===== src/rtl/wb_data_mem_bridge.sv =====
`default_nettype none
// ============================================================================
// Module : wb_data_mem_bridge
// Brief  : Core data-memory port to single Wishbone classic transactions.
// Rev    : 1.0
// ============================================================================
module wb_data_mem_bridge #(
  parameter int                    DATA_WIDTH     = 32,
  parameter int                    TIMEOUT_CYCLES = 255,
  parameter logic [DATA_WIDTH-1:0] ERR_RDATA      = '0
) (
  input  logic                    clk,
  input  logic                    rst_n,
  input  logic                    req_i,
  input  logic [DATA_WIDTH-1:0]   raddr_i,
  input  logic [DATA_WIDTH-1:0]   waddr_i,
  input  logic [DATA_WIDTH-1:0]   wdata_i,
  input  logic [DATA_WIDTH/8-1:0] wmask_i,
  output logic [DATA_WIDTH-1:0]   rdata_o,
  output logic                    done_o,
  output logic                    err_o,
  output logic                    cyc_o,
  output logic                    stb_o,
  output logic                    we_o,
  output logic [DATA_WIDTH-1:0]   addr_o,
  output logic [DATA_WIDTH-1:0]   dat_o,
  output logic [DATA_WIDTH/8-1:0] sel_o,
  input  logic [DATA_WIDTH-1:0]   dat_i,
  input  logic                    ack_i,
  input  logic                    err_i
);

  localparam int CNT_W = (TIMEOUT_CYCLES > 1) ? $clog2(TIMEOUT_CYCLES) : 1;
  localparam logic [CNT_W-1:0] c_cnt_last = CNT_W'(TIMEOUT_CYCLES - 1);

  typedef enum logic [1:0] {
    IDLE = 2'd0,
    BUS  = 2'd1,
    RESP = 2'd2,
    HOLD = 2'd3
  } state_t;

  state_t            r_state;
  logic [CNT_W-1:0]  r_count;
  logic              w_we;
  logic              w_timeout;
  logic [DATA_WIDTH-1:0] w_addr;

  assign w_we      = |wmask_i;
  assign w_addr    = w_we ? waddr_i : raddr_i;
  // A zero timeout disables the bound entirely; the counter simply wraps.
  assign w_timeout = (TIMEOUT_CYCLES != 0) && (r_count == c_cnt_last);

  always_ff @(posedge clk or negedge rst_n) begin
    if (!rst_n) begin
      r_state <= IDLE;
      r_count <= '0;
      rdata_o <= '0;
      done_o  <= 1'b0;
      err_o   <= 1'b0;
      cyc_o   <= 1'b0;
      stb_o   <= 1'b0;
      we_o    <= 1'b0;
      addr_o  <= '0;
      dat_o   <= '0;
      sel_o   <= '0;
    end else begin
      case (r_state)
        IDLE: begin
          done_o <= 1'b0;
          err_o  <= 1'b0;
          if (req_i) begin
            we_o    <= w_we;
            addr_o  <= {w_addr[DATA_WIDTH-1:2], 2'b00};
            dat_o   <= wdata_i;
            sel_o   <= w_we ? wmask_i : '1;
            cyc_o   <= 1'b1;
            stb_o   <= 1'b1;
            r_count <= '0;
            r_state <= BUS;
          end
        end
        BUS: begin
          r_count <= r_count + CNT_W'(1);
          if (ack_i) begin
            if (!we_o) rdata_o <= dat_i;
            err_o   <= 1'b0;
            done_o  <= 1'b1;
            cyc_o   <= 1'b0;
            stb_o   <= 1'b0;
            we_o    <= 1'b0;
            r_state <= RESP;
          end else if (err_i || w_timeout) begin
            if (!we_o) rdata_o <= ERR_RDATA;
            err_o   <= 1'b1;
            done_o  <= 1'b1;
            cyc_o   <= 1'b0;
            stb_o   <= 1'b0;
            we_o    <= 1'b0;
            r_state <= RESP;
          end
        end
        RESP: begin
          done_o  <= 1'b0;
          err_o   <= 1'b0;
          r_state <= HOLD;
        end
        HOLD: begin
          // A request still held after completion must not start a new cycle.
          if (!req_i) r_state <= IDLE;
        end
        default: r_state <= IDLE;
      endcase
    end
  end

endmodule
`default_nettype wire


===== config.mk =====
export PLATFORM = asap7
export DESIGN_NAME = wb_data_mem_bridge
export DESIGN_NICKNAME = d
export VERILOG_FILES = /design/src/rtl/wb_data_mem_bridge.sv
export SDC_FILE = /design/constraint.sdc
export NUM_CORES = 1
export LEC_CHECK = 0
export BUFFER_PORTS_ARGS = -buffer_cell BUFx2_ASAP7_75t_R
export CAP_MARGIN = 20
export CORE_MARGIN = 0.75
export CORE_UTILIZATION = 35
export CORNER = TC
export CTS_CLUSTER_DIAMETER = 15
export DETAILED_ROUTE_END_ITERATION = 8
export PLACE_DENSITY = 0.6
export SKIP_LAST_GASP = 1
export SLEW_MARGIN = 20
export SYNTH_ARGS = -nofsm -noshare
export SYNTH_HDL_FRONTEND = slang
export SYNTH_SLANG_ARGS = --single-unit

===== constraint.sdc =====
# times in ps, capacitances in fF
create_clock -name clk -period 330 [get_ports clk]
set_clock_uncertainty 10 [all_clocks]
set_input_delay 33 -clock clk [delete_from_list [all_inputs] [get_ports clk]]
set_output_delay 33 -clock clk [all_outputs]
set_load 10 [all_outputs]

===== asap7_excerpts/config.mk =====
# Some lines of asap7/config.mk
# The design's config.mk overrides what is set with ?=.
export DONT_USE_CELLS          = *x1p*_ASAP7* *xp*_ASAP7*
export DONT_USE_CELLS          += SDF* ICG*
export PLACE_DENSITY ?= 0.60
export MIN_ROUTING_LAYER       ?= M2
export MIN_CLK_ROUTING_LAYER   ?= M4
export MAX_ROUTING_LAYER       ?= M7

===== asap7_excerpts/tech.lef =====
# Some lines of asap7/lef/asap7_tech_1x_201209.lef
LAYER M1
  TYPE ROUTING ;
  DIRECTION VERTICAL ;
  PITCH 0.036 ;
  WIDTH 0.018 ;
END M1
LAYER M2
  TYPE ROUTING ;
  DIRECTION HORIZONTAL ;
  WIDTH 0.018 ;
  PITCH 0.045 0.036 ;
END M2
LAYER M3
  TYPE ROUTING ;
  DIRECTION VERTICAL ;
  PITCH 0.036 ;
  WIDTH 0.018 ;
END M3
LAYER M4
  TYPE ROUTING ;
  DIRECTION HORIZONTAL ;
  PITCH 0.048 ;
  WIDTH 0.024 ;
END M4
LAYER M5
  TYPE ROUTING ;
  DIRECTION VERTICAL ;
  PITCH 0.048 ;
  WIDTH 0.024 ;
END M5
LAYER M6
  TYPE ROUTING ;
  DIRECTION HORIZONTAL ;
  PITCH 0.064 ;
  WIDTH 0.032 ;
END M6
LAYER M7
  TYPE ROUTING ;
  DIRECTION VERTICAL ;
  PITCH 0.064 ;
  WIDTH 0.032 ;
  TYPE ROUTING ;
  DIRECTION VERTICAL ;
END M7
# Some lines of asap7/lef/asap7sc7p5t_28_R_1x_220121a.lef
SITE asap7sc7p5t
  CLASS CORE ;
  SIZE 0.054 BY 0.270 ;
END asap7sc7p5t

===== asap7_excerpts/setRC.tcl =====
# Some lines of asap7/setRC.tcl
# kohm/um and fF/um, for estimates until the routed wires are extracted.
set_layer_rc -layer M2 -resistance 4.62311E-02 -capacitance 1.84542E-01
set_layer_rc -layer M3 -resistance 3.63251E-02 -capacitance 1.53955E-01
set_layer_rc -layer M4 -resistance 2.03083E-02 -capacitance 1.89434E-01
set_layer_rc -layer M5 -resistance 1.93005E-02 -capacitance 1.71593E-01
set_layer_rc -layer M6 -resistance 1.18619E-02 -capacitance 1.76146E-01
set_layer_rc -layer M7 -resistance 1.25311E-02 -capacitance 1.47030E-01
set_wire_rc -signal -resistance 3.23151E-02 -capacitance 1.73323E-01
set_wire_rc -clock -resistance 5.13971E-02 -capacitance 1.44549E-01

===== asap7_excerpts/cells.lib =====
/* Parts of the Liberty data used for synthesis and timing (excerpt, values as in the source). It
   holds, for a selection of cell families, the type with the most instances after synthesis (run
   1). Some cells of the worst setup path after synthesis (run 1) are included. Some of that path's
   arcs have their delay table, with only the index points near the path's slews and loads. Of an
   arc's conditions, only those that set its delay on the path are kept. Units and nominal
   conditions, the same in each file, are given once. Other cells, attributes and tables are
   omitted. */
/* asap7/lib/NLDM/asap7sc7p5t_AO_RVT_TT_nldm_211120.lib.gz */
library (asap7sc7p5t_AO_RVT_TT_nldm_211120) {
  delay_model : table_lookup;
  capacitive_load_unit (1,ff);
  leakage_power_unit : "1pW";
  time_unit : "1ps";
  voltage_unit : "1V";
  input_threshold_pct_fall : 50;
  input_threshold_pct_rise : 50;
  nom_temperature : 25;
  nom_voltage : 0.7;
  output_threshold_pct_fall : 50;
  output_threshold_pct_rise : 50;
  slew_lower_threshold_pct_fall : 10;
  slew_lower_threshold_pct_rise : 10;
  slew_upper_threshold_pct_fall : 90;
  slew_upper_threshold_pct_rise : 90;
  operating_conditions (PVT_0P7V_25C) {
    process : 1;
    temperature : 25;
    voltage : 0.7;
  }
  lu_table_template (delay_template_7x7_x1) {
    variable_1 : input_net_transition;
    variable_2 : total_output_net_capacitance;
  }
  cell (AO21x1_ASAP7_75t_R) {
    area : 0.08748;
    leakage_power () {
      value : 121.333;
    }
    pin (Y) {
      direction : output;
      function : "(A1 * A2) + (B)";
      max_capacitance : 46.08;
    }
    pin (A1) {
      direction : input;
      capacitance : 0.556025;
    }
    pin (A2) {
      direction : input;
      capacitance : 0.57002;
    }
    pin (B) {
      direction : input;
      capacitance : 0.570737;
    }
  }
  cell (AO21x2_ASAP7_75t_R) {
    area : 0.10206;
    pin (Y) {
      direction : output;
      function : "(A1 * A2) + (B)";
      max_capacitance : 92.16;
      timing () {
        related_pin : "A2";
        timing_sense : positive_unate;
        timing_type : combinational;
        cell_fall (delay_template_7x7_x1) {
          index_1 ("20, 40, 80");
          index_2 ("2.88, 5.76");
          values ( \
            "31.4617, 37.1796", \
            "37.398, 43.0959", \
            "46.2892, 52.2381" \
          );
        }
      }
    }
    pin (A1) {
      direction : input;
      capacitance : 0.556339;
    }
    pin (A2) {
      direction : input;
      capacitance : 0.5718;
    }
    pin (B) {
      direction : input;
      capacitance : 0.572446;
    }
  }
  cell (AO32x1_ASAP7_75t_R) {
    area : 0.11664;
    pin (Y) {
      direction : output;
      function : "(A1 * A2 * A3) + (B1 * B2)";
      max_capacitance : 46.08;
      timing () {
        related_pin : "B1";
        timing_sense : positive_unate;
        timing_type : combinational;
        when : "(A1 * A2 * !A3 * B2)";
        cell_fall (delay_template_7x7_x1) {
          index_1 ("5, 10");
          index_2 ("0.72, 1.44, 2.88");
          values ( \
            "28.1341, 31.5512, 37.2721", \
            "29.5465, 33.0748, 38.6973" \
          );
        }
      }
    }
    pin (A1) {
      direction : input;
      capacitance : 0.502399;
    }
    pin (A2) {
      direction : input;
      capacitance : 0.416872;
    }
    pin (A3) {
      direction : input;
      capacitance : 0.465327;
    }
    pin (B1) {
      direction : input;
      capacitance : 0.443051;
    }
    pin (B2) {
      direction : input;
      capacitance : 0.401133;
    }
  }
}
/* asap7/lib/NLDM/asap7sc7p5t_INVBUF_RVT_TT_nldm_220122.lib.gz */
library (asap7sc7p5t_INVBUF_RVT_TT_nldm_211120) {
  lu_table_template (delay_template_7x7_x1) {
    variable_1 : input_net_transition;
    variable_2 : total_output_net_capacitance;
  }
  cell (BUFx6f_ASAP7_75t_R) {
    area : 0.1458;
    pin (Y) {
      direction : output;
      function : "A";
      max_capacitance : 184.32;
      timing () {
        related_pin : "A";
        timing_sense : positive_unate;
        timing_type : combinational;
        cell_fall (delay_template_7x7_x1) {
          index_1 ("20, 40, 80");
          index_2 ("2.88, 5.76, 11.52");
          values ( \
            "21.2604, 23.4789, 27.2467", \
            "27.2737, 29.6023, 33.501", \
            "35.5785, 38.1133, 42.1747" \
          );
        }
      }
    }
    pin (A) {
      direction : input;
      capacitance : 1.20287;
    }
  }
  cell (INVx1_ASAP7_75t_R) {
    area : 0.04374;
    leakage_power () {
      value : 51.1588;
    }
    pin (Y) {
      direction : output;
      function : "!A";
      max_capacitance : 46.08;
    }
    pin (A) {
      direction : input;
      capacitance : 0.619928;
    }
  }
}
/* asap7/lib/NLDM/asap7sc7p5t_SEQ_RVT_TT_nldm_220123.lib */
library (asap7sc7p5t_SEQ_RVT_TT_nldm_220123) {
  lu_table_template (delay_template_7x7) {
    variable_1 : input_net_transition;
    variable_2 : total_output_net_capacitance;
  }
  cell (DFFASRHQNx1_ASAP7_75t_R) {
    area : 0.37908;
    leakage_power () {
      value : 288.555;
    }
    pin (QN) {
      direction : output;
      function : "IQN";
      max_capacitance : 46.08;
      timing () {
        related_pin : "CLK";
        timing_sense : non_unate;
        timing_type : rising_edge;
        cell_fall (delay_template_7x7) {
          index_1 ("5, 10, 20");
          index_2 ("0.72, 1.44, 2.88, 5.76");
          values ( \
            "52.3163, 58.133, 67.2161, 80.6453", \
            "54.0278, 59.8579, 68.9454, 82.3745", \
            "57.3852, 63.2169, 72.3062, 85.7377" \
          );
        }
      }
    }
    pin (CLK) {
      direction : input;
      capacitance : 0.462899;
    }
    pin (D) {
      direction : input;
      capacitance : 0.561679;
    }
    pin (RESETN) {
      direction : input;
      capacitance : 0.73979;
    }
    pin (SETN) {
      direction : input;
      capacitance : 1.07945;
    }
    ff (IQN,IQNN) {
      clear : "!SETN";
      clocked_on : "CLK";
      next_state : "!D";
      preset : "!RESETN";
    }
  }
}
/* asap7/lib/NLDM/asap7sc7p5t_SIMPLE_RVT_TT_nldm_211120.lib.gz */
library (asap7sc7p5t_SIMPLE_RVT_TT_nldm_211120) {
  lu_table_template (delay_template_7x7_x1) {
    variable_1 : input_net_transition;
    variable_2 : total_output_net_capacitance;
  }
  cell (OR4x1_ASAP7_75t_R) {
    area : 0.10206;
    pin (Y) {
      direction : output;
      function : "(A) + (B) + (C) + (D)";
      max_capacitance : 46.08;
      timing () {
        related_pin : "B";
        timing_sense : positive_unate;
        timing_type : combinational;
        cell_fall (delay_template_7x7_x1) {
          index_1 ("20, 40, 80");
          index_2 ("0.72, 1.44");
          values ( \
            "37.5363, 41.6042", \
            "42.1769, 46.2311", \
            "49.3899, 53.6617" \
          );
        }
      }
    }
    pin (A) {
      direction : input;
      capacitance : 0.596175;
    }
    pin (B) {
      direction : input;
      capacitance : 0.551855;
    }
    pin (C) {
      direction : input;
      capacitance : 0.547777;
    }
    pin (D) {
      direction : input;
      capacitance : 0.567232;
    }
  }
}

-- Cells and area after synthesis (run 1), for the excerpt's cell types
- instances and area (library cell ; count ; total area (um2)):
    INVx1 ; 140 ; 6.124
    DFFASRHQNx1 ; 112 ; 42.457
    AO21x1 ; 37 ; 3.237
    AO32x1 ; 32 ; 3.732
    BUFx6f ; 3 ; 0.437
    OR4x1 ; 3 ; 0.306
    AO21x2 ; 1 ; 0.102
    other types (20) ; 203 ; 19.887
    all cells ; 531 ; 76.283

-- Slew, load and delay along the worst setup path after synthesis (run 1)
Ideal clock, no wire load.
- path kind: register to register
- clock arrival at the launching flip-flop: 0.0 ps
- arcs (library cell ; pins ; transitions ; slew at the input (ps) ; fanout ; load (fF) ; arc delay (ps)):
    DFFASRHQNx1 ; CLK->QN ; rise->fall ; 0.0 ; 5 ; 2.86 ; 65.3
    OR4x1 ; B->Y ; fall->fall ; 38.0 ; 1 ; 0.51 ; 40.5
    OR5x1 ; E->Y ; fall->fall ; 12.8 ; 3 ; 2.10 ; 54.9
    AO21x2 ; A2->Y ; fall->fall ; 26.4 ; 5 ; 4.49 ; 36.6
    BUFx6f ; A->Y ; fall->fall ; 21.4 ; 10 ; 4.43 ; 22.9
    AO32x1 ; B1->Y ; fall->fall ; 9.9 ; 1 ; 0.56 ; 28.7
- data arrival time: 248.9 ps
- data required time: 311.4 ps
- path slack: 62.5 ps

==> results of run 1 <==
==> flip-flops by register name, summed over array words and instances, names as in the netlist <==
signal / count
err_o: 1
stb_o: 1
rdata_o: 32
r_count: 8
addr_o: 30
dat_o: 32
r_state: 2
sel_o: 4
we_o: 1
done_o: 1
==> worst min path at each step <==
stage,end,cells after the start
floorplan,addr_o[10],0
global placement,done_o,1
detailed placement,addr_o[23],1
CTS,dat_o[2],4
global route,dat_o[30],4
finish,dat_o[4],4
==> timing repair <==
item,4_1_cts,5_1_grt
setup buffers,0,0
gates resized for setup,0,0
hold endpoints to repair,146,9
endpoints found under the setup margin,0,0
hold buffers,185,9
==> power by group through the flow <==
stage / combinational [mW] / clock (mW) / sequential [mW]
6_report: 1.36 / 0.221 / 0.715
5_1_grt: 1.40 / 0.237 / 0.725
4_1_cts: 1.36 / 0.228 / 0.716
3_5_place_dp: 1.31 / 0 / 0.728
3_3_place_gp: 1.31 / 0 / 0.726
2_1_floorplan: 1.05 / 0 / 0.717
==> per-layer routing <==
layer | vias to the layer above | wire length [um] | share of wire [%]
M1 | 2638 | - | -
M2 | 3618 | 699 | 37
M3 | 448 | 891 | 47
M4 | 118 | 231 | 12
M5 | 0 | 85 | 4.5
M6 | 0 | 0 | 0
M7 | - | 0 | 0
==> stage by stage <==
stage / hold WS, ps / power [mW] / cells
after CTS: 0.0275 / 2.30 / 1165
after global placement: 47.5 / 2.03 / 964
after detailed placement: 48.0 / 2.04 / 964
after global routing: 0.0155 / 2.37 / 1174
after floorplan: 1.84 / 1.77 / 643
final: 3.37 / 2.29 / 1174
==> placed cells by master, fill, tap and decap left out, drive strengths merged, types with 5 or more instances in the layout <==
master     Yosys  routed
OA22           5       5
AOI21         31      31
TIEHI          1     112
BUF           35     453
NAND2         34      34
INV          141     145
DFFASRHQN    112     112
AO32          32      32
OR3            6       6
AND2          33      33
AO21          38      38
NOR2           6       6
OA211         34      34
==> worst max-delay path, cell delays in order (launching register included) <==
cell                     delay [ps]
DFFASRHQNx1_ASAP7_75t_R          77
OR4x1_ASAP7_75t_R                43
OR5x1_ASAP7_75t_R                57
AO21x2_ASAP7_75t_R               59
AO32x1_ASAP7_75t_R               50
==> cell families (layout without fill, tap and decap cells) <==
group           count (synthesis)  after routing  synth area share (%)
simple gates                   89             89                  10.3
other cells                     2            114                 0.115
buf+inv                       176            599                  11.7
flops                         112            112                  55.7
compound gates                149            149                  21.5
xor+xnor                        3              3                 0.631
==> synth_stat cells, types with 2 or more instances <==
master,instances
INVx1_ASAP7_75t_R,140
AO32x1_ASAP7_75t_R,32
AO21x1_ASAP7_75t_R,37
NOR2x1_ASAP7_75t_R,6
OA211x2_ASAP7_75t_R,34
XOR2x2_ASAP7_75t_R,2
DFFASRHQNx1_ASAP7_75t_R,112
AOI21x1_ASAP7_75t_R,31
NAND2x1_ASAP7_75t_R,34
BUFx2_ASAP7_75t_R,32
OA21x2_ASAP7_75t_R,4
OA22x2_ASAP7_75t_R,5
OR2x2_ASAP7_75t_R,3
OR5x1_ASAP7_75t_R,2
AND2x2_ASAP7_75t_R,33
BUFx6f_ASAP7_75t_R,3
OAI21x1_ASAP7_75t_R,3
AND3x1_ASAP7_75t_R,2
OR3x1_ASAP7_75t_R,6
OR4x1_ASAP7_75t_R,3
==> area by class of cell <==
cell class	count	share of cell area, %
clock buffer	11	1.14
inverter	141	5.32
multi-input combinational	241	21.3
sequential	112	36.5
timing repair buffer	442	28.1
tie	114	4.29
tap	108	2.71
clock inverter	5	0.552
==> results.md, run 1 <==
- The run finished with clean final reports.
- The type of the worst setup path is reg2reg.
- The pin count of the biggest net entering global routing is 63.
- During placement, the flow inserted port buffers numbering 235.
- The floorplan step defined a die boundary enclosing 264 um2.
- Summed over all nets, the switching power comes to 1.17 mW.
- The clock passes through at most 2 buffers.
- Across all register-to-register paths, the minimum setup slack is 19 ps.
- The number of nets in the final layout is 1,198.
- The fraction of synthesized cell area taken by the top area cell type is 55.7%.
- The kind of start point of the critical path is a flip-flop.
- Across all setup checks in the final design, the least slack found is 19.3 ps.
- The share of total power dissipated in sequential elements is 31.2%.
- The first-pass GRT wire length is 3040 um.
- The most frequently used flop master after synthesis is DFFASRHQNx1_ASAP7_75t_R.
- The routed length per placed instance is 1.63 um.
- The clock tree synthesis step divided the H-tree into 3 levels.
- At the worst endpoint, the arrival time is 364 ps.
- The number of buffers added by the clock tree synthesis step is 9.
- Net switching is 51.0% of the power.
- The internal power summed over all cells is 1.12 mW.
- Global routing consumed, over all layers together, 8.82% of the routing resources.
- The global routing stage identified its most utilized layer as M2.
- The number of fill cells in the layout is 1,171.
- The part of the Yosys area used for sequential elements is 55.7%.
- The number of hold-slack violations in the final timing report is 0.
- Once detailed placement completed, the half-perimeter wirelength came to 1270 um.
- The area growth from synthesis to layout is 52.3%.
- Of the cells placed in the final design, the portion with a size suffix greater than 1 is 50.8%.
- The worst setup path startpoint is r_count[3].
- The post-place instance area is 100 um2.
- In this run the static leakage power is 82.7 nW.
- The width of the chip is 16.3 um.
- The starting density of the core is 35.5%.
- After detailed routing, the number of vias per cell comes to 5.81.
- The final core utilization is 54.1%.
- The clock latency reported for the late side of the worst-skew pair is 67 ps.
- Counting cells, the worst reg-to-reg path comes to 4.
- In the routed design, unresolved DRC markers number 0.
- Clock tree synthesis found a total of 112 sinks.
- The diode insertion count for antenna repair is 0.
- Headroom to the max-slew limit came out at 37.5%.
- Setup total negative slack on the finished layout was measured at 0 ps.
- The synthesis-stage register bit count is 112.
- The global placer's final weighted congestion is 0.545.
- The setup slack at placement is 29.7 ps.
- The footprint of the flip-flops and latches is 42.5 um2.
- The critical path ends at rdata_o[5].
- The number of global-route vias before repair is 6,645.
- The min-delay analysis places its worst path in the category in2reg.
- For this run, global-route usage on M3 was measured as 17.4%.
- The max-capacitance violation count is 0.
- After clock tree synthesis, the clock-pin slew on the worst setup and hold paths is 32 ps.
- The setup violation total in the final timing report is 0.
- The post-route fraction of the period consumed by the critical path is 94.2%.
- The area of the core region is 215 um2.
- After technology mapping, the gate count stands at 531.
- The final design area excluding fillers is 116 um2.
- The clock group share of total power is 9.6%.
- The library cell occupying the most area in the post-synthesis netlist is DFFASRHQNx1_ASAP7_75t_R.
- The global-route track usage on M2 is 19.4%.
- The number of vias in the routed layout is 6,822.
- The mapped netlist covers 76.3 um2.
- The height of the chip is 16.3 um.
- For the worst setup path, the data required time is 383 ps.
- Setup repair after global routing left no endpoint under its margin.
- The DRC marker count from the first detailed-route iteration is 143.
- The TritonCTS clock tree is done.
- In this run the mean area of a mapped cell was 0.144 um2.
- Global routing consumed, on the M4 layer, 3.85% of the routing resources.
- For this design the ratio of total power to cell area is 19,700 mW/mm2.
- After layout, the minimum clock period comes to 311 ps.
- For this run, the number of Yosys warnings is 1.
- Pin placement for this block handled 242 I/O pins.
- In this run the most critical hold path is launched from wdata_i[4].
- For this run the aggregate overflow at the end of global routing stands at 0.
- In the final layout, the multi-input gates occupy 24.8 um2.
- The initialized floorplan defines 54 standard-cell rows.
- The final number of max-transition violations is 0.
- The fmax is 3220 MHz.
- Across the VDD grid, the largest voltage drop is 5190 uV.
- The startpoint of the lowest-slack register-to-register path is r_count[3].
- The proportion of synthesized flip-flops having asynchronous set or reset is 100%.
- The routed design has 1910 um of wire.
- At the pin with the least slew margin, the transition time is 200 ps.
- The largest fanout on the critical path is 32.
- The number of optimization iterations in the first detailed-route pass is 5.
- The post-detailed-route count of antenna-violating nets is 0.
- The number of distinct standard cells referenced by the synthesized netlist is 27.
- CTS placed an instance of BUFx4_ASAP7_75t_R at the clock tree root.
- Sorting the synthesized cells by area gives the leading types as DFFASRHQNx1_ASAP7_75t_R (56%), INVx1_ASAP7_75t_R (8.0%), OA211x2_ASAP7_75t_R (5.2%).
- The worst setup path is captured at a flip-flop.
- The reg-to-reg endpoint is rdata_o[5].
- In this run, the combinational gates consume 59.2% of the power.
Power figures use the tool's default switching activity.
==> run 2, diff against run 1 <==
Clock period 330 ps to 400 ps, I/O delays scaled along.
==> run 2 against run 1 <==
First-iteration DRC count decreased by 18%; largest cell class unchanged; register-to-register slack improved by 67 ps; highest routed layer unchanged; clock-buffer cell count increased by 3; utilization decreased by 0.90 points; clock power decreased by 10%; largest power group unchanged; flip-flop and latch count unchanged.
==> results.md, run 2 (same netlist as run 1, synthesis figures left out) <==
- The clock latency reported for the late side of the worst-skew pair is 67 ps (about the same).
- The number of sinks on the clock net is 112 (unchanged).
- The height of the chip came to 16.3 um (unchanged).
- The run finished with clean final reports.
- The final design area excluding fillers is 114 um2 (-1.7%).
- The number of vias in the routed layout is 6,660 (-2.4%).
- The transition time at the pin with the least slew margin is 144 ps (-55.7 ps).
- The aggregate global routing overflow came to 0 (unchanged).
- The global placer's final weighted congestion is 0.542 (-0.50%).
- The final core utilization is 53.2% (-0.90 points).
- The kind of start point of the critical path is a flip-flop.
- The largest individual stage delay along the critical path comes from the cell DFFASRHQNx1_ASAP7_75t_R.
- The worst hold slack was 3.49 ps (+0.119 ps).
- In the final layout, the registers with the most flip-flops are dat_o (32), rdata_o (32), addr_o (30).
- Walking the worst path, the cells encountered are INVx1 -> OR3x1 -> BUFx6f -> OR2x2 -> OA21x2.
- The number of optimization iterations in the first detailed-route pass is 4 (-1).
- The post-detailed-route count of antenna-violating nets is 0 (unchanged).
- Following the worst setup path forward leads to its endpoint at dat_o[20].
- The reg-to-reg endpoint is dat_o[20].
- The post-place instance area is 99.9 um2 (-0.20%).
- The worst relative slew slack is 54.9% (+17 points).
- Leaving out fill and tap cells, the most frequent cells in the layout are BUFx2_ASAP7_75t_R (403), INVx1_ASAP7_75t_R (140), DFFASRHQNx1_ASAP7_75t_R (112), TIEHIx1_ASAP7_75t_R (112), AO21x1_ASAP7_75t_R (37).
- The fraction of layout cells with a size suffix above 1 is 49.5% (-1.3 points).
- The overall power after layout came to 1.90 mW (-17%).
- The setup violation total in the final timing report was 0 (unchanged).
- The areal power density over the cells is 16,600 mW/mm2 (-16%).
- The number of design rule violations left after detail routing is 0 (unchanged).
- The final worst-path setup slack is 86.4 ps (+67.1 ps).
- Setup repair after global routing left no endpoint under its margin.
- The count of port buffers added during placement is 235 (unchanged).
- The required time reported for the critical path endpoint was 441 ps (+58 ps).
- The highest-utilization routing layer at the global route stage is M2.
- The number of cells in the design after placement is 961 (-0.31%).
- The number of fill cells in the layout came to 1,187 (+1.4%).
- The setup slack at placement is 90.2 ps (+60.5 ps).
- The worst register-to-register path begins at r_state[1].
- The global-route total usage across every layer is 8.56% (-0.26 points).
- The sum of net half-perimeters after detailed placement is 1250 um (-1.3%).
- The DRC marker count from the first detailed-route iteration is 117 (-18%).
- The arrival time at the worst endpoint is 355 ps (-9 ps).
- The clock input transition at the sequential cells of the worst setup and hold paths is 32 ps (about the same).
- The critical path depth came to 5 (+1).
- Tracing the worst setup path back leads to its startpoint at r_state[1].
- The delay of the slowest critical-path stage is 87 ps (+10 ps).
- The starting density of the core is 35.5% (unchanged).
- The number of global-route vias before repair is 6,444 (-3.0%).
- The routed length per placed instance is 1.60 um (-1.6%).
- The M4 global-route usage is 3.85% (unchanged).
- The area enclosed by the die boundary came to 264 um2 (unchanged).
- The maximum buffer depth of the clock tree was 2 (unchanged).
- The max-capacitance violation count is 0 (unchanged).
- STA classifies the critical path endpoint as a flip-flop.
- The number of hold-slack violations in the final timing report is 0 (unchanged).
- The row count is 54 (unchanged).
- The count of cells along the worst register-to-register path is 5 (+1).
- The post-route fraction of the period consumed by the critical path is 78.4% (-16 points).
- The final number of max-transition violations is 0 (unchanged).
- The static leakage is 81.2 nW (-1.9%).
- The number of placed I/O pins came to 242 (unchanged).
- The minimum clock period after layout is 314 ps (+2.90 ps).
- The sequential group share of total power came to 31.2% (about the same).
- The type of the worst setup path is reg2reg.
- The net switching power of the design is 0.956 mW (-18%).
- The routed wire length is 1830 um (-3.9%).
- The family with the most delay on the worst path is simple AND/OR/NAND/NOR gates.
- The area of the core region is 215 um2 (unchanged).
- The first-pass GRT wire length is 2970 um (-2.5%).
- The global-route track usage on M2 is 19.9% (+0.48 points).
- The worst hold path belongs to the class in2async.
- The diode insertion count for antenna repair is 0 (unchanged).
- The number of nets in the final layout is 1,170 (-2.3%).
- The TritonCTS clock tree is done.
- The ratio of routed vias to standard cells came to 5.81 (about the same).
- The worst reg-to-reg setup slack is 86 ps (+67 ps).
- Compared with the post-synthesis result, the final layout area differs by 49.8%.
- The combinational share of power is 58.3% (-0.9 points).
- The pin count of the biggest net entering global routing is 63 (unchanged).
- The M3 usage is 15.9% (-1.5 points).
- The largest fanout on the critical path is 28 (-13%).
- The final instance count without filler cells is 1,146 (-2.4%).
- The clock group share of total power is 10.5% (+0.9 points).
- The width of the chip is 16.3 um (unchanged).
- The internal power summed over all cells is 0.943 mW (-16%).
- The root cell of the clock tree is BUFx4_ASAP7_75t_R.
- The switching power as a share of total power is 50.3% (-0.69 points).
- The total negative slack for setup checks came to 0 ps (unchanged).
- The post-CTS repair timing setup buffer count is 0 (unchanged).
- The H-tree depth is 3 (unchanged).
- The largest vdd supply drop is 5010 uV (-3.5%).
- The number of buffers added by the clock tree synthesis step was 9 (unchanged).
- The buffer and inverter count on the worst path is 2 (+2).
- The most common cell after layout, fill and taps aside is BUFx2_ASAP7_75t_R.
- The fmax was 3190 MHz (-0.92%).
-- run 2: cell types whose count changed in the layout (fill, tap and decap cells not counted), sizes merged --
cell | before | now
INV | 145 | 143
BUF | 453 | 428
CKINVDC | 1 | 0
-- run 2: worst min-delay path by stage --
stage / cells past startpoint / slack (ps) / endpoint
floorplan: 0 / 9 / addr_o[10]
global placement: 1 / 47 / done_o
detailed placement: 1 / 48 / done_o
CTS: 4 / 0.8 / err_o
global route: 3 / 0.4 / r_state[0]
finish: 3 / 3 / r_count[6]
-- run 2: repair_timing --
item | 4_1_cts | 5_1_grt
hold buffers | 168 | 1
endpoints found under the hold margin | 148 | 1
gates resized for setup | 0 | 0
-- run 2: worst reg2reg max path, stage delays in order, from the launching register on --
cell,delay [ps]
DFFASRHQNx1_ASAP7_75t_R,87
INVx1_ASAP7_75t_R,35
OR3x1_ASAP7_75t_R,66
BUFx6f_ASAP7_75t_R,50
OR2x2_ASAP7_75t_R,29
OA21x2_ASAP7_75t_R,21
-- run 2: layer usage --
metal	part of all wire, %	wire [um]
M2	38	696
M3	44	810
M4	13	244
M5	4.5	82
M6	0	0
M7	0	0
-- run 2: cell type report --
cell class              instances  area, um2  area share [%]
clock buffers                  14       1.88            1.65
clock inverters                 2      0.190           0.166
well taps                     108       3.15            2.76
inverters                     141       6.18            5.41
repair buffers                414       30.6            26.8
multi-input cells             241       24.8            21.7
flip-flops and latches        112       42.5            37.2
tie cells                     114       4.99            4.36
-- run 2: power groups by stage --
stage / Sequential (mW) / Combinational, mW / Clock (mW)
6_report: 0.592 / 1.11 / 0.199
5_1_grt: 0.601 / 1.15 / 0.216
4_1_cts: 0.593 / 1.11 / 0.206
3_5_place_dp: 0.602 / 1.08 / 0
3_3_place_gp: 0.602 / 1.07 / 0
2_1_floorplan: 0.591 / 0.867 / 0
==> run 3, diff against run 2 <==
Clock period 400 ps to 300 ps, I/O delays scaled along.
==> run 3 against run 2 <==
Flip-flop and latch count unchanged; clock power increased by 29%; sequential share of layout area decreased by 1.3 points; final area increased by 3.6%; routed wire length increased by 2.8%; first-iteration DRC count increased by 44%; total power increased by 35%; die area unchanged; non-clock buffer count increased by 51; register-to-register slack got worse by 70 ps; largest power group unchanged.
==> results.md, run 3 (same netlist as run 1, synthesis figures left out) <==
- The type of the worst setup path is reg2reg.
- The routed length per placed instance is 1.58 um (-1.5%).
- The post-CTS repair timing setup buffer count is 0 (unchanged).
- The maximum buffer depth of the clock tree is 2 (unchanged).
- The height of the chip was 16.3 um (unchanged).
- The reg-to-reg endpoint is addr_o[9].
- TritonCTS built the clock tree.
- The final number of max-transition violations is 0 (unchanged).
- The number of design rule violations left after detail routing is 0 (unchanged).
- The arrival time at the worst endpoint came to 323 ps (-32 ps).
- The number of gates resized after cts is 0 (unchanged).
- The worst hold slack was 4.04 ps (+0.545 ps).
- The number of optimization iterations in the first detailed-route pass came to 4 (unchanged).
- The worst setup path startpoint is r_state[0].
- The run finished with clean final reports.
- The fraction of layout cells with a size suffix above 1 was 51.8% (+2.3 points).
- The clock latency reported for the late side of the worst-skew pair came to 68 ps (about the same).
- The diode insertion count for antenna repair is 0 (unchanged).
- The area enclosed by the die boundary is 264 um2 (unchanged).
- The global-route total usage across every layer came to 8.76% (+0.19 points).
- The count of port buffers added during placement is 235 (unchanged).
- In the final layout, the registers with the most flip-flops are dat_o (32), rdata_o (32), addr_o (30).
- The transition time at the pin with the least slew margin is 165 ps (+20.3 ps).
- The number of sinks on the clock net came to 112 (unchanged).
- The type of element capturing the critical path is a flip-flop.
- The row count is 54 (unchanged).
- The area growth from synthesis to layout is 55.2%.
- The kind of start point of the critical path is a flip-flop.
- The count of cells along the worst register-to-register path was 6 (+1).
- The number of vias in the routed layout was 6,833 (+2.6%).
- The clock input transition at the sequential cells of the worst setup and hold paths was 31 ps (about the same).
- The largest fanout on the critical path was 40 (+43%).
- The DRC marker count from the first detailed-route iteration is 169 (+44%).
- The number of global-route vias before repair was 6,627 (+2.8%).
- The aggregate global routing overflow is 0 (unchanged).
- The areal power density over the cells is 21,600 mW/mm2 (+30%).
- The starting density of the core is 35.5% (unchanged).
- The number of hold-slack violations in the final timing report was 0 (unchanged).
- The number of placed I/O pins is 242 (unchanged).
- In this run the critical register-to-register path is launched from r_state[0].
- The sum of net half-perimeters after detailed placement came to 1300 um (+3.4%).
- The largest vdd supply drop is 6010 uV (+20%).
- The ratio of routed vias to standard cells came to 5.71 (-1.7%).
- The number of buffers added by the clock tree synthesis step came to 9 (unchanged).
- Setup repair after global routing left no endpoint under its margin.
- The fmax is 3520 MHz (+10%).
- The root cell of the clock tree is BUFx4_ASAP7_75t_R.
- The minimum clock period after layout is 284 ps (-29.5 ps).
- The most common cell after layout, fill and taps aside is BUFx2_ASAP7_75t_R.
- The worst hold path belongs to the class in2reg.
- The global placer's final weighted congestion is 0.558 (+3.0%).
- The worst relative slew slack is 48.6% (-6.3 points).
- The max-capacitance violation count is 0 (unchanged).
- The post-route fraction of the period consumed by the critical path is 94.7% (+16 points).
- The routed wire length is 1890 um (+2.8%).
- The static leakage is 86.0 nW (+5.9%).
- The width of the chip is 16.3 um (unchanged).
- The setup violation total in the final timing report is 0 (unchanged).
- The termination of the worst setup path is addr_o[9].
- The H-tree depth is 3 (unchanged).
- The number of nets in the final layout is 1,221 (+4.4%).
- The area of the core region came to 215 um2 (unchanged).
- The pin count of the biggest net entering global routing is 63 (unchanged).
- The worst reg-to-reg setup slack is 16 ps (-70 ps).
- The required time reported for the critical path endpoint is 339 ps (-102 ps).
- The first-pass GRT wire length came to 3030 um (+2.2%).
- The worst hold path begins at req_i.
- The post-detailed-route count of antenna-violating nets came to 0 (unchanged).
- The top cell types in the final layout, fill and taps aside, are BUFx2_ASAP7_75t_R (444), INVx1_ASAP7_75t_R (140), DFFASRHQNx1_ASAP7_75t_R (112), TIEHIx1_ASAP7_75t_R (112), AO21x1_ASAP7_75t_R (37).
- The total negative slack for setup checks was 0 ps (unchanged).
-- run 3: power by group --
| part | leakage (nW) | switching (mW) | total [mW] | internal [mW] |
|---|---|---|---|---|
| clock network | 2.48 | 0.144 | 0.256 | 0.112 |
| logic | 64.2 | 1.05 | 1.52 | 0.470 |
| registers | 19.3 | 0.0897 | 0.781 | 0.692 |
-- run 3: final cells by class --
| type | count | area, um2 |
|---|---|---|
| Fill cell | 1152 | 96.5 |
| Sequential cell | 112 | 42.5 |
| Timing Repair Buffer | 465 | 34.7 |
| Multi-Input combinational cell | 241 | 24.8 |
| Inverter | 141 | 6.18 |
| Tie cell | 114 | 4.99 |
| Tap cell | 108 | 3.15 |
| Clock buffer | 13 | 1.71 |
| Clock inverter | 2 | 0.408 |
-- run 3: routing by layer --
| layer | up-vias | wire, um | track usage, % |
|---|---|---|---|
| M6 | 0 | 0 | 0 |
| M3 | 446 | 866 | 16.7 |
| M7 | - | 0 | 0 |
| M4 | 122 | 227 | 3.85 |
| M1 | 2683 | - | - |
| M2 | 3582 | 702 | 19.7 |
| M5 | 0 | 89 | 2.95 |
-- run 3: what timing repair did --
| item | CTS | global route |
|---|---|---|
| endpoints found under the setup margin | 0 | 0 |
| endpoints found under the hold margin | 137 | 10 |
| hold buffers | 199 | 11 |
-- run 3: worst min path at each step --
stage,end,depth (start not counted)
floorplan,addr_o[10],0
global placement,dat_o[8],1
detailed placement,dat_o[8],1
CTS,addr_o[21],4
global route,r_count[4],4
finish,r_count[4],4
-- run 3: per-stage QoR --
| step | std cells | utilization, % | power (mW) | cell area, um2 | worst slack [ps] |
|---|---|---|---|---|---|
| floorplan | 643 | - | 1.94 | 81.2 | 32.5 |
| global placement | 971 | 47.0 | 2.26 | 101 | 21.8 |
| detailed placement | 971 | 47.0 | 2.26 | 101 | 21.9 |
| CTS | 1185 | 54.7 | 2.57 | 118 | 14.8 |
| global route | 1196 | 55.1 | 2.64 | 118 | 4.51 |
| finish | 1196 | 55.1 | 2.56 | 118 | 15.9 |
-- run 3: worst max-delay path, cell delays in order, from the launching register on --
cell and delay, ps:
DFFASRHQNx1_ASAP7_75t_R 70, BUFx3_ASAP7_75t_R 33, AND3x1_ASAP7_75t_R 25, BUFx6f_ASAP7_75t_R 28, OA211x2_ASAP7_75t_R 52, BUFx2_ASAP7_75t_R 21
AOI21x1_ASAP7_75t_R 12
